===== config.mk =====
export PLATFORM = asap7
export DESIGN_NAME = multicycle_control_fsm_flat
export DESIGN_NICKNAME = d
export VERILOG_FILES = /design/src/rtl/multicycle_control_fsm_if.sv /design/src/rtl/multicycle_control_fsm.sv /design/src/flat_wrapper.sv
export SDC_FILE = /design/constraint.sdc
export NUM_CORES = 1
export LEC_CHECK = 0
export BUFFER_PORTS_ARGS = -buffer_cell BUFx2_ASAP7_75t_R
export CAP_MARGIN = 20
export CORE_UTILIZATION = 45
export CORNER = BC
export DETAILED_ROUTE_END_ITERATION = 8
export PLACE_DENSITY = 0.76
export SYNTH_ARGS = -nofsm -noshare
export SYNTH_HDL_FRONTEND = slang
export SYNTH_SLANG_ARGS = --single-unit
export TNS_END_PERCENT = 20

===== constraint.sdc =====
# times in ps, capacitances in fF
create_clock -name i_clk -period 190 [get_ports i_clk]
set_input_delay 0 -clock i_clk [delete_from_list [all_inputs] [get_ports i_clk]]
set_output_delay 0 -clock i_clk [all_outputs]
set_load 1 [all_outputs]

===== src/rtl/multicycle_control_fsm_if.sv =====
// Control bundle between the multi-cycle RV32I datapath and its main FSM.
// ILLEGAL_INSTR_EN adds the o_illegal_instr trap flag.
interface multicycle_control_fsm_if;
    logic [6:0] i_op;
    logic       i_mem_ready;
    logic [1:0] o_alu_op;
    logic [1:0] o_alu_src_a;
    logic [1:0] o_alu_src_b;
    logic [1:0] o_result_src;
    logic       o_adr_src;
    logic       o_pc_write;
    logic       o_branch;
    logic       o_ir_write;
    logic       o_reg_write;
    logic       o_mem_write;
    logic       o_mem_req;
    logic [3:0] o_state;
`ifdef ILLEGAL_INSTR_EN
    logic       o_illegal_instr;
`endif

    modport master (
`ifdef ILLEGAL_INSTR_EN
        input  o_illegal_instr,
`endif
        output i_op, i_mem_ready,
        input  o_alu_op, o_alu_src_a, o_alu_src_b, o_result_src, o_adr_src,
               o_pc_write, o_branch, o_ir_write, o_reg_write, o_mem_write,
               o_mem_req, o_state
    );

    modport slave (
`ifdef ILLEGAL_INSTR_EN
        output o_illegal_instr,
`endif
        input  i_op, i_mem_ready,
        output o_alu_op, o_alu_src_a, o_alu_src_b, o_result_src, o_adr_src,
               o_pc_write, o_branch, o_ir_write, o_reg_write, o_mem_write,
               o_mem_req, o_state
    );
endinterface


===== src/rtl/multicycle_control_fsm.sv =====
// Main control FSM of the multi-cycle RV32I core (fetch/decode/execute/writeback).
// ILLEGAL_INSTR_EN: unknown opcodes trap in TRAP instead of retiring as a NOP.
module multicycle_control_fsm #(
    parameter logic [3:0] RESET_STATE = 4'd0
) (
    input  logic                    i_clk,
    input  logic                    i_arst,
    multicycle_control_fsm_if.slave bus
);
    typedef enum logic [3:0] {
        FETCH     = 4'd0,
        DECODE    = 4'd1,
        MEM_ADDR  = 4'd2,
        MEM_READ  = 4'd3,
        MEM_WB    = 4'd4,
        MEM_WRITE = 4'd5,
        EXEC_R    = 4'd6,
        EXEC_I    = 4'd7,
        ALU_WB    = 4'd8,
        BRANCH    = 4'd9,
        JAL       = 4'd10,
        JALR_ADDR = 4'd11,
        LUI       = 4'd12,
        AUIPC     = 4'd13,
        TRAP      = 4'd14
    } state_t;

    localparam logic [6:0] OP_LOAD   = 7'b0000011;
    localparam logic [6:0] OP_STORE  = 7'b0100011;
    localparam logic [6:0] OP_R      = 7'b0110011;
    localparam logic [6:0] OP_I      = 7'b0010011;
    localparam logic [6:0] OP_BRANCH = 7'b1100011;
    localparam logic [6:0] OP_JAL    = 7'b1101111;
    localparam logic [6:0] OP_JALR   = 7'b1100111;
    localparam logic [6:0] OP_LUI    = 7'b0110111;
    localparam logic [6:0] OP_AUIPC  = 7'b0010111;

    state_t     state, state_nxt;
    logic [1:0] alu_op, src_a, src_b, result_src;
    logic       adr_src, pc_write, branch, ir_write, reg_write, mem_write, mem_req;
    logic       illegal;

    always_ff @(posedge i_clk or posedge i_arst) begin
        if (i_arst) state <= state_t'(RESET_STATE);
        else        state <= state_nxt;
    end

    always_comb begin
        state_nxt  = state;
        alu_op     = 2'b00;
        src_a      = 2'b00;
        src_b      = 2'b00;
        result_src = 2'b00;
        adr_src    = 1'b0;
        pc_write   = 1'b0;
        branch     = 1'b0;
        ir_write   = 1'b0;
        reg_write  = 1'b0;
        mem_write  = 1'b0;
        mem_req    = 1'b0;
        illegal    = 1'b0;
        case (state)
            FETCH: begin
                mem_req    = 1'b1;
                src_b      = 2'b10;
                result_src = 2'b10;
                ir_write   = bus.i_mem_ready;
                pc_write   = bus.i_mem_ready;
                if (bus.i_mem_ready) state_nxt = DECODE;
            end
            DECODE: begin
                // ALU-out captures PC+imm here for branch/JAL targets
                src_a = 2'b01;
                src_b = 2'b01;
                case (bus.i_op)
                    OP_LOAD, OP_STORE: state_nxt = MEM_ADDR;
                    OP_R:              state_nxt = EXEC_R;
                    OP_I:              state_nxt = EXEC_I;
                    OP_BRANCH:         state_nxt = BRANCH;
                    OP_JAL:            state_nxt = JAL;
                    OP_JALR:           state_nxt = JALR_ADDR;
                    OP_LUI:            state_nxt = LUI;
                    OP_AUIPC:          state_nxt = AUIPC;
`ifdef ILLEGAL_INSTR_EN
                    default:           state_nxt = TRAP;
`else
                    default:           state_nxt = FETCH;
`endif
                endcase
            end
            MEM_ADDR: begin
                src_a     = 2'b10;
                src_b     = 2'b01;
                state_nxt = bus.i_op[5] ? MEM_WRITE : MEM_READ;
            end
            MEM_READ: begin
                adr_src = 1'b1;
                mem_req = 1'b1;
                if (bus.i_mem_ready) state_nxt = MEM_WB;
            end
            MEM_WB: begin
                result_src = 2'b01;
                reg_write  = 1'b1;
                state_nxt  = FETCH;
            end
            MEM_WRITE: begin
                adr_src   = 1'b1;
                mem_req   = 1'b1;
                mem_write = 1'b1;
                if (bus.i_mem_ready) state_nxt = FETCH;
            end
            EXEC_R: begin
                src_a     = 2'b10;
                alu_op    = 2'b10;
                state_nxt = ALU_WB;
            end
            EXEC_I: begin
                src_a     = 2'b10;
                src_b     = 2'b01;
                alu_op    = 2'b10;
                state_nxt = ALU_WB;
            end
            ALU_WB: begin
                reg_write = 1'b1;
                state_nxt = FETCH;
            end
            BRANCH: begin
                src_a     = 2'b10;
                alu_op    = 2'b01;
                branch    = 1'b1;
                state_nxt = FETCH;
            end
            JAL: begin
                // PC takes the target from ALU-out while the ALU forms old PC + 4 for rd
                src_a     = 2'b01;
                src_b     = 2'b10;
                pc_write  = 1'b1;
                state_nxt = ALU_WB;
            end
            JALR_ADDR: begin
                src_a     = 2'b10;
                src_b     = 2'b01;
                state_nxt = JAL;
            end
            LUI: begin
                src_a     = 2'b11;
                src_b     = 2'b01;
                state_nxt = ALU_WB;
            end
            AUIPC: begin
                src_a     = 2'b01;
                src_b     = 2'b01;
                state_nxt = ALU_WB;
            end
            TRAP: begin
                illegal   = 1'b1;
                state_nxt = TRAP;
            end
            default: state_nxt = FETCH;
        endcase
        // State is already FETCH during reset; keep it from launching a fetch early
        if (i_arst) begin
            pc_write  = 1'b0;
            branch    = 1'b0;
            ir_write  = 1'b0;
            reg_write = 1'b0;
            mem_write = 1'b0;
            mem_req   = 1'b0;
            illegal   = 1'b0;
        end
    end

    assign bus.o_alu_op     = alu_op;
    assign bus.o_alu_src_a  = src_a;
    assign bus.o_alu_src_b  = src_b;
    assign bus.o_result_src = result_src;
    assign bus.o_adr_src    = adr_src;
    assign bus.o_pc_write   = pc_write;
    assign bus.o_branch     = branch;
    assign bus.o_ir_write   = ir_write;
    assign bus.o_reg_write  = reg_write;
    assign bus.o_mem_write  = mem_write;
    assign bus.o_mem_req    = mem_req;
    assign bus.o_state      = state;
`ifdef ILLEGAL_INSTR_EN
    assign bus.o_illegal_instr = illegal;
`else
    logic unused_illegal;
    assign unused_illegal = illegal;
`endif
endmodule


===== src/flat_wrapper.sv =====
// flat-port wrapper written by rule: the top's interface ports become plain ports
module multicycle_control_fsm_flat 
#(
    parameter logic [3:0] RESET_STATE = 4'd0
)
  (i_clk, i_arst, bus_i_op, bus_i_mem_ready, bus_o_alu_op, bus_o_alu_src_a, bus_o_alu_src_b, bus_o_result_src, bus_o_adr_src, bus_o_pc_write, bus_o_branch, bus_o_ir_write, bus_o_reg_write, bus_o_mem_write, bus_o_mem_req, bus_o_state);
  multicycle_control_fsm_if bus_i ();
  input  logic i_clk;
  input  logic i_arst;
  input wire logic [$bits(bus_i.i_op)-1:0] bus_i_op;
  input wire logic [$bits(bus_i.i_mem_ready)-1:0] bus_i_mem_ready;
  output wire logic [$bits(bus_i.o_alu_op)-1:0] bus_o_alu_op;
  output wire logic [$bits(bus_i.o_alu_src_a)-1:0] bus_o_alu_src_a;
  output wire logic [$bits(bus_i.o_alu_src_b)-1:0] bus_o_alu_src_b;
  output wire logic [$bits(bus_i.o_result_src)-1:0] bus_o_result_src;
  output wire logic [$bits(bus_i.o_adr_src)-1:0] bus_o_adr_src;
  output wire logic [$bits(bus_i.o_pc_write)-1:0] bus_o_pc_write;
  output wire logic [$bits(bus_i.o_branch)-1:0] bus_o_branch;
  output wire logic [$bits(bus_i.o_ir_write)-1:0] bus_o_ir_write;
  output wire logic [$bits(bus_i.o_reg_write)-1:0] bus_o_reg_write;
  output wire logic [$bits(bus_i.o_mem_write)-1:0] bus_o_mem_write;
  output wire logic [$bits(bus_i.o_mem_req)-1:0] bus_o_mem_req;
  output wire logic [$bits(bus_i.o_state)-1:0] bus_o_state;
  assign bus_i.i_op = bus_i_op;
  assign bus_i.i_mem_ready = bus_i_mem_ready;
  assign bus_o_alu_op = bus_i.o_alu_op;
  assign bus_o_alu_src_a = bus_i.o_alu_src_a;
  assign bus_o_alu_src_b = bus_i.o_alu_src_b;
  assign bus_o_result_src = bus_i.o_result_src;
  assign bus_o_adr_src = bus_i.o_adr_src;
  assign bus_o_pc_write = bus_i.o_pc_write;
  assign bus_o_branch = bus_i.o_branch;
  assign bus_o_ir_write = bus_i.o_ir_write;
  assign bus_o_reg_write = bus_i.o_reg_write;
  assign bus_o_mem_write = bus_i.o_mem_write;
  assign bus_o_mem_req = bus_i.o_mem_req;
  assign bus_o_state = bus_i.o_state;
  multicycle_control_fsm #(.RESET_STATE(RESET_STATE)) u_core (.i_clk(i_clk), .i_arst(i_arst), .bus(bus_i));
endmodule

==> flow_metrics.py, run 1 <==
metrics = {
    "detailed_routing": {
        "viasPerCell": 5.92,
        "firstDrtPassIters": 2,
        "dr_wl_m4_um": 19,
        "drt_iter0_drc": 37,
        "vias": 959,
        "m3WireLength_um": 108,
        "drc": 0,
        "top_layer": "M5",
        "wl_m2_um": 81,
        "wire_per_inst_um": 1.35,
        "postRouteAntennaNets": 0,
        "wl_um": 219,
    },
    "power_and_ir_drop": {
        "power.density_nw_per_um2": 32000,
        "p_total_uw": 423,
        "p_leak_uw": 0.00862,
        "vdd_ir_drop_max_uv": 9310,
    },
    "job": {
        "max_cap_viol_count": 0,
    },
    "worst_setup_path": {
        "r2r_end": "u_core.bus.o_state[2]",
        "worstPathRequired_ps": 203,
        "crit_arrival_ps": 193,
        "cp_max_fo": 5,
        "reg2reg_depth": 6,
        "r2r-start": "u_core.bus.o_state[2]",
        "crit_path_start_kind": "flip-flop",
        "cpMostUsedCell": "OR2x2",
        "end_kind": "flip-flop",
        "path_cells": "BUFx3 > XOR2x1 > OR2x2 > AND4x2 > OR2x2 > OA21x2",
        "critPathBufInv": 1,
        "slowest_stage": "DFFASRHQNx1",
        "critPathMaxStageDelay_ps": 44,
        "r2r_slack_ps": 10,
        "path_class": "flip-flop to flip-flop",
        "critPathTopFamily": "simple AND/OR/NAND/NOR gates",
    },
    "min_path": {
        "hold_path.startpoint": "bus_i_op[2]",
        "hp-class": "input port to flip-flop",
        "holdPathEnd": "u_core.bus.o_state[3]",
        "hold_depth": 3,
    },
    "logic_synthesis": {
        "synth-seq-cells": 4,
        "avgSynthCellArea_um2": 0.103,
        "ys_types": 26,
        "synthesis.area_um2": 9.29,
        "seq_area_frac_synth_pct": 16.3,
        "synthCells": 90,
        "yosysWarningCount": 1,
    },
    "sta": {
        "slew_violations": 0,
        "fin_setup_tns_ps": 0,
        "fin_crit_sh_pct": 94.7,
        "maxSlewHeadroom_pct": 82.8,
        "clock_skew_ps": 1.16,
        "layout_setup_ws_ps": 10.0,
        "rsz0062_at_grt": "no",
        "setup_viol_count_final": 0,
        "max_freq_mhz": 5560,
        "period_needed_ps": 180,
        "worstMarginPinSlew_ps": 55.1,
        "finalHoldViolCount": 0,
    },
    "global_route": {
        "grt_pass1_wl_um": 388,
        "globalRouteOverflowTotal": 0,
        "grt_max_degree": 20,
        "groute.usage.overall_pct": 6.90,
        "grt_pass1_vias": 939,
    },
    "clock_network": {
        "clk_path_buf_depth": 2,
        "numCtsBuffers": 3,
        "clock-sinks": 4,
        "clock_latency_ps": 26,
        "cts_tree": "built",
        "h-tree-depth": 1,
        "cts_root_buf": "BUFx2",
        "clkSlewWorstSetupHoldPaths_ps": 7,
    },
    "layout": {
        "syn_to_final_growth_pct": 42.4,
        "largest_reg_flops": 4,
        "finalNetCount": 142,
        "diodes": 0,
        "drive_gt1_share_pct": 50.0,
    },
    "placed_design": {
        "place_hpwl_um": 181,
        "place.gp.congestion": 0.468,
        "portBuffers": 28,
        "dp_slack_ps": 13.3,
    },
    "floorplanning": {
        "rows": 16,
        "design.portCount": 29,
        "die_h_um": 6.54,
        "core_um2": 19.4,
        "die_x_um": 6.54,
        "dieArea_um2": 42.8,
        "initial_core_util_pct": 48.0,
    },
    "outcome": {
        "status": "completed",
    },
}
-- metrics by stage --
step / cell area, µm² / hold slack, ps / util, % / cells
floorplan: 9.42 / -2.63 / - / 93
global placement: 12.7 / 9.77 / 65.7 / 156
detailed placement: 12.7 / 9.89 / 65.7 / 156
CTS: 13.2 / 5.19 / 68.0 / 162
global route: 13.2 / 5.48 / 68.3 / 162
finish: 13.2 / 5.31 / 68.3 / 162
-- tightest hold or removal path, stage by stage --
cell    delay (ps)
BUFx2           13
AO21x1          15
AO21x1          14
-- power breakdown --
group,switching (µW),internal (µW)
registers,13.0,37.8
clock network,12.8,20.8
logic,151,187
-- what timing repair did --
item,4_1_cts,5_1_grt
setup buffers,1,0
endpoints found under the hold margin,4,0
hold buffers,2,0
endpoints found under the setup margin,2,1
gates resized for setup,0,3
-- area by class of cell --
class / count / area [µm²]
repair buffers: 41 / 3.27
well taps: 32 / 0.933
clock buffers: 3 / 0.219
tie cells: 4 / 0.175
fillers: 143 / 6.14
inverters: 12 / 0.554
multi-input cells: 66 / 6.56
flip-flops and latches: 4 / 1.52
-- layer usage --
metal | track usage, % | up-vias
M1 | - | 386
M2 | 14.0 | 486
M4 | 2.10 | 14
M5 | 2.46 | 0
M7 | 0 | -
M3 | 14.8 | 73
M6 | 0 | 0
-- worst max-delay path by stage --
| stage | startpoint | to | slack, ps | cells past startpoint |
|---|---|---|---|---|
| after floorplan | u_core.bus.o_state[2] | u_core.bus.o_state[2] | 21 | 6 |
| after global placement | u_core.bus.o_state[2] | u_core.bus.o_state[2] | 16 | 5 |
| after detailed placement | u_core.bus.o_state[2] | u_core.bus.o_state[2] | 13 | 5 |
| after CTS | u_core.bus.o_state[1] | bus_o_alu_src_a[1] | 4 | 5 |
| after global routing | u_core.bus.o_state[1] | bus_o_alu_src_a[1] | 4 | 6 |
| final | u_core.bus.o_state[2] | u_core.bus.o_state[2] | 10 | 6 |
-- synthesized netlist by cell type --
cell	number	area [µm²]
AO32x1	1	0.117
BUFx6f	1	0.146
OA21x2	4	0.408
OA211x2	5	0.583
AO22x2	1	0.146
OR2x2	2	0.175
AND4x2	1	0.117
AND4x1	4	0.408
INVx1	10	0.437
AND2x2	5	0.437
AOI211x1	1	0.175
OR3x1	3	0.262
BUFx3	2	0.175
NAND2x1	8	0.700
OAI21x1	1	0.117
XOR2x1	1	0.175
NOR2x1	4	0.350
NOR3x1	1	0.160
DFFASRHQNx1	4	1.52
AO21x1	9	0.787
TIEHIx1	1	0.0437
AND3x1	13	1.14
AO221x1	1	0.146
XOR2x2	1	0.160
BUFx2	4	0.292
INVx2	2	0.117
-- placed cells by master (no fill, tap or decap) --
| cell | instances |
|---|---|
| AND2x2 | 5 |
| AND3x1 | 13 |
| AND4x1 | 4 |
| AND4x2 | 1 |
| AO21x1 | 9 |
| AO221x1 | 1 |
| AO22x2 | 1 |
| AO32x1 | 1 |
| AOI211x1 | 1 |
| BUFx2 | 33 |
| BUFx3 | 9 |
| BUFx6f | 2 |
| DFFASRHQNx1 | 4 |
| INVx1 | 10 |
| INVx2 | 2 |
| NAND2x1 | 8 |
| NOR2x1 | 4 |
| NOR3x1 | 1 |
| OA211x2 | 5 |
| OA21x2 | 4 |
| OAI21x1 | 1 |
| OR2x2 | 2 |
| OR3x1 | 3 |
| TIEHIx1 | 4 |
| XOR2x1 | 1 |
| XOR2x2 | 1 |
-- kinds of logic after synthesis --
logic type                Yosys count  synth area share (%)
buffers and inverters              19                  12.6
and+or+nand+nor                    41                  40.3
AOI/OAI and AO/OA                  23                  26.7
DFF                                 4                  16.3
xor gates and xnor gates            2                  3.61
other                               1                 0.471
Power figures use the tool's default switching activity.
==> run 2: changes to the inputs <==
--- a/config.mk
+++ b/config.mk
@@ -10,7 +10,7 @@
 export CORE_UTILIZATION = 45
 export CORNER = BC
 export DETAILED_ROUTE_END_ITERATION = 8
-export PLACE_DENSITY = 0.76
+export PLACE_DENSITY_LB_ADDON = 0.2
 export SYNTH_ARGS = -nofsm -noshare
 export SYNTH_HDL_FRONTEND = slang
 export SYNTH_SLANG_ARGS = --single-unit
==> flow_metrics.py, run 2 (synthesis gave the netlist of run 1 again) <==
metrics = {
    "outcome": {
        "status": "completed",
    },
    "job": {
        "max_cap_viol_count": 0,
    },
    "layout": {
        "layout.cells.non_filler": 160,
        "fin_area_um2": 13.1,
        "largest_reg_flops": 4,
        "final_cell_mix": "BUFx2 (33), AND3x1 (13), INVx1 (10), AO21x1 (9), NAND2x1 (8)",
        "syn_to_final_growth_pct": 40.8,
        "finalNetCount": 140,
        "final_common_cell": "BUFx2",
        "diodes": 0,
        "utilization_pct": 67.5,
        "drive_gt1_share_pct": 50.0,
    },
    "floorplanning": {
        "design.portCount": 29,
        "die_h_um": 6.54,
        "rows": 16,
        "core_um2": 19.4,
        "die_x_um": 6.54,
        "dieArea_um2": 42.8,
        "initial_core_util_pct": 48.0,
    },
    "global_route": {
        "grt-busiest-layer": "M3",
        "globalRouteOverflowTotal": 0,
        "m4_usage_pct": 2.20,
        "grt_max_degree": 18,
        "grtUsagem3_pct": 13.2,
        "groute.usage.overall_pct": 6.47,
        "grt_pass1_wl_um": 361,
        "use_m2_pct": 13.2,
        "grt_pass1_vias": 915,
    },
    "detailed_routing": {
        "drt_iter0_drc": 19,
        "viasPerCell": 5.81,
        "wire_per_inst_um": 1.33,
        "postRouteAntennaNets": 0,
        "drc": 0,
        "wl_um": 213,
        "vias": 929,
        "firstDrtPassIters": 2,
    },
    "min_path": {
        "hp-class": "input port to flip-flop",
    },
    "sta": {
        "period_needed_ps": 184,
        "worstMarginPinSlew_ps": 52.4,
        "maxSlewHeadroom_pct": 83.6,
        "finalHoldViolCount": 0,
        "clock_skew_ps": 0.959,
        "setup_viol_count_final": 0,
        "max_freq_mhz": 5440,
        "layout_setup_ws_ps": 6.30,
        "slew_violations": 0,
        "fin_crit_sh_pct": 96.7,
        "fin_setup_tns_ps": 0,
        "rsz0062_at_grt": "no",
    },
    "worst_setup_path": {
        "path_class": "flip-flop to primary output",
        "end_kind": "primary output",
        "worstPathRequired_ps": 190,
        "crit_arrival_ps": 184,
        "crit_path_start_kind": "flip-flop",
        "cp_max_fo": 17,
    },
    "placed_design": {
        "dp.cells": 154,
        "dp_slack_ps": 18.3,
        "place.gp.congestion": 0.486,
        "placed_area_um2": 12.5,
        "portBuffers": 28,
        "place_hpwl_um": 169,
    },
    "clock_network": {
        "cts_tree": "built",
        "numCtsBuffers": 3,
        "clock-sinks": 4,
        "h-tree-depth": 1,
        "clkSlewWorstSetupHoldPaths_ps": 7,
        "clock_latency_ps": 25,
        "clk_path_buf_depth": 2,
        "cts_root_buf": "BUFx2",
    },
    "power_and_ir_drop": {
        "vdd_ir_drop_max_uv": 11900,
        "p_leak_uw": 0.00846,
        "power.density_nw_per_um2": 31100,
    },
}
run 2: cell types whose count changed in the layout (fill, tap and decap cells not counted), sizes merged:
cell / before / now
BUF: 44 / 42
run 2: worst max-delay path: stages (launching register included):
cell	delay, ps
DFFASRHQNx1	46
BUFx3	20
BUFx4f	24
NOR2x2	15
AND2x2	17
AO221x1	21
BUFx2	14
run 2: worst paths after layout:
path                                  startpoint                    end  slack, ps  cells past startpoint
min                                  bus_i_op[2]  u_core.bus.o_state[3]          5                      3
min reg2reg                u_core.bus.o_state[2]  u_core.bus.o_state[2]         69                      3
max reg2reg                u_core.bus.o_state[2]  u_core.bus.o_state[2]         13                      6
max in group asynchronous                 i_arst  u_core.bus.o_state[0]        170                      4
max                        u_core.bus.o_state[1]     bus_o_alu_src_a[1]          6                      6
min in group asynchronous                 i_arst  u_core.bus.o_state[3]          8                      4
run 2: what timing repair did:
action,in CTS,in global routing
gates resized for setup,1,1
endpoints found under the hold margin,4,0
endpoints found under the setup margin,1,2
hold buffers,2,0
setup buffers,0,1
pin swaps,0,0
run 2: through the flow:
stage,hold slack [ps],total power [µW]
after floorplan,-2.63,284
after global placement,8.62,363
after detailed placement,8.89,365
after CTS,4.98,400
after global routing,5.60,423
final,4.56,406
run 2: layout make-up:
| class | count | area [µm²] |
|---|---|---|
| multi-input cells | 66 | 6.62 |
| repair buffers | 39 | 3.06 |
| tie cells | 4 | 0.175 |
| well taps | 32 | 0.933 |
| clock buffers | 3 | 0.219 |
| flip-flops and latches | 4 | 1.52 |
| fillers | 130 | 6.28 |
| inverters | 12 | 0.554 |
run 2: report_power, final:
part | total (µW) | switching [µW] | leakage (µW) | internal [µW]
Sequential | 46.2 | 8.41 | 0.000425 | 37.8
Combinational | 327 | 154 | 0.00790 | 173
Clock | 33.6 | 12.8 | 0.000130 | 20.8
run 2: per-layer routing:
layer | up-vias | wire, µm | share of wire (%)
M1 | 382 | - | -
M2 | 469 | 70 | 33
M3 | 56 | 109 | 51
M4 | 22 | 21 | 9.9
M5 | 0 | 12 | 5.6
M6 | 0 | 0 | 0
M7 | - | 0 | 0
==> run 3: changes to the inputs <==
--- a/config.mk
+++ b/config.mk
@@ -10,7 +10,7 @@
 export CORE_UTILIZATION = 45
 export CORNER = BC
 export DETAILED_ROUTE_END_ITERATION = 8
-export PLACE_DENSITY_LB_ADDON = 0.2
+export PLACE_DENSITY = 0.84
 export SYNTH_ARGS = -nofsm -noshare
 export SYNTH_HDL_FRONTEND = slang
 export SYNTH_SLANG_ARGS = --single-unit
==> flow_metrics.py, run 3 (synthesis gave the netlist of run 1 again) <==
metrics = {
    "worst_setup_path": {
        "worstPathRequired_ps": 190,
        "crit_path_start_kind": "flip-flop",
        "cp_max_fo": 14,
        "crit_arrival_ps": 183,
        "end_kind": "primary output",
        "crit_start": "u_core.bus.o_state[2]",
        "path_class": "flip-flop to primary output",
        "r2r-start": "u_core.bus.o_state[1]",
    },
    "global_route": {
        "globalRouteOverflowTotal": 0,
        "groute.usage.overall_pct": 6.21,
        "grt_pass1_wl_um": 344,
        "grt_pass1_vias": 813,
        "grt_max_degree": 21,
    },
    "sta": {
        "fin_setup_tns_ps": 0,
        "clock_skew_ps": 1.35,
        "rsz0062_at_grt": "no",
        "finalHoldViolCount": 0,
        "slew_violations": 0,
        "fin_crit_sh_pct": 96.1,
        "maxSlewHeadroom_pct": 84.1,
        "setup_viol_count_final": 0,
        "worstMarginPinSlew_ps": 50.8,
        "max_freq_mhz": 5480,
        "period_needed_ps": 183,
    },
    "placed_design": {
        "place_hpwl_um": 173,
        "place.gp.congestion": 0.503,
        "portBuffers": 28,
        "dp.cells": 154,
        "placed_area_um2": 12.6,
    },
    "detailed_routing": {
        "firstDrtPassIters": 3,
        "postRouteAntennaNets": 0,
        "drt_iter0_drc": 32,
        "vias": 910,
        "drc": 0,
        "viasPerCell": 5.69,
        "wire_per_inst_um": 1.31,
        "m3WireLength_um": 108,
        "wl_um": 209,
        "wl_m2_um": 77,
        "dr_wl_m4_um": 14,
    },
    "clock_network": {
        "numCtsBuffers": 3,
        "clkSlewWorstSetupHoldPaths_ps": 7,
        "cts_tree": "built",
        "clk_path_buf_depth": 2,
        "h-tree-depth": 1,
        "clock-sinks": 4,
        "clock_latency_ps": 25,
        "cts_root_buf": "BUFx2",
        "cts_resized": 0,
    },
    "layout": {
        "finalNetCount": 140,
        "multiInputGateArea_um2": 6.56,
        "utilization_pct": 67.4,
        "regArea_um2": 1.52,
        "nFillCells": 130,
        "syn_to_final_growth_pct": 40.5,
        "final_common_cell": "BUFx2",
        "final_cell_mix": "BUFx2 (33), AND3x1 (13), INVx1 (10), AO21x1 (9), NAND2x1 (8)",
        "layout.cells.non_filler": 160,
        "diodes": 0,
        "largest_reg_flops": 4,
        "fin_area_um2": 13.0,
        "drive_gt1_share_pct": 49.2,
    },
    "floorplanning": {
        "die_h_um": 6.54,
        "rows": 16,
        "core_um2": 19.4,
        "dieArea_um2": 42.8,
        "design.portCount": 29,
        "initial_core_util_pct": 48.0,
        "die_x_um": 6.54,
    },
    "min_path": {
        "hold_path.startpoint": "bus_i_op[2]",
        "hp-class": "input port to flip-flop",
    },
    "power_and_ir_drop": {
        "vdd_ir_drop_max_uv": 9670,
        "p_total_uw": 410,
        "p_leak_uw": 0.00846,
        "power.density_nw_per_um2": 31400,
    },
    "job": {
        "max_cap_viol_count": 0,
    },
    "outcome": {
        "status": "completed",
    },
}
## run 3: changes by cell type in the layout (fill, tap and decap cells not counted)
cell and delta:
BUFx6f +1, BUFx4f -1, NOR2x2 -1, NOR2x1 +1
## run 3: worst paths after layout
kind	endpoint	slack [ps]	depth (start not counted)
worst max register to register	u_core.bus.o_state[2]	12	6
max in group asynchronous	u_core.bus.o_state[3]	170	4
min in group asynchronous	u_core.bus.o_state[1]	7	4
worst min register to register	u_core.bus.o_state[0]	69	2
worst max-delay path	bus_o_alu_src_a[1]	7	7
worst min-delay path	u_core.bus.o_state[3]	6	3
## run 3: stage by stage
step	worst slack, ps	hold slack [ps]
floorplan	21.4	-2.63
global placement	18.1	9.39
detailed placement	15.1	9.39
CTS	3.37	5.32
global route	1.91	6.59
finish	7.42	5.61
## run 3: layer usage
metal,vias to the layer above,track usage [%],share of wire [%]
M1,381,-,-
M2,468,14.4,37
M3,48,12.3,52
M4,13,0.900,6.7
M5,0,2.46,3.8
M6,0,0,0
M7,-,0,0
## run 3: layout make-up
| cell class | count | share of cell area (%) |
|---|---|---|
| Sequential cell | 4 | 11.6 |
| Multi-Input combinational cell | 66 | 50.3 |
| Clock buffer | 3 | 1.68 |
| Tie cell | 4 | 1.34 |
| Inverter | 12 | 4.25 |
| Tap cell | 32 | 7.15 |
| Timing Repair Buffer | 39 | 23.7 |
## run 3: repair_timing
action | in CTS | in global routing
setup endpoints to repair | 0 | 2
setup buffers | 0 | 1
hold endpoints to repair | 4 | 0
hold buffers | 2 | 0
## run 3: power breakdown
part / switching [µW] / total, µW / internal, µW
clock: 12.8 / 33.6 / 20.8
sequential: 7.70 / 45.5 / 37.8
combinational: 153 / 331 / 178
## run 3: critical path: stages, from the launching register on
cell	delay, ps
DFFASRHQNx1	44
BUFx6f	21
INVx2	8
BUFx3	18
AND3x1	19
AO21x1	12
AO221x1	18
BUFx2	14
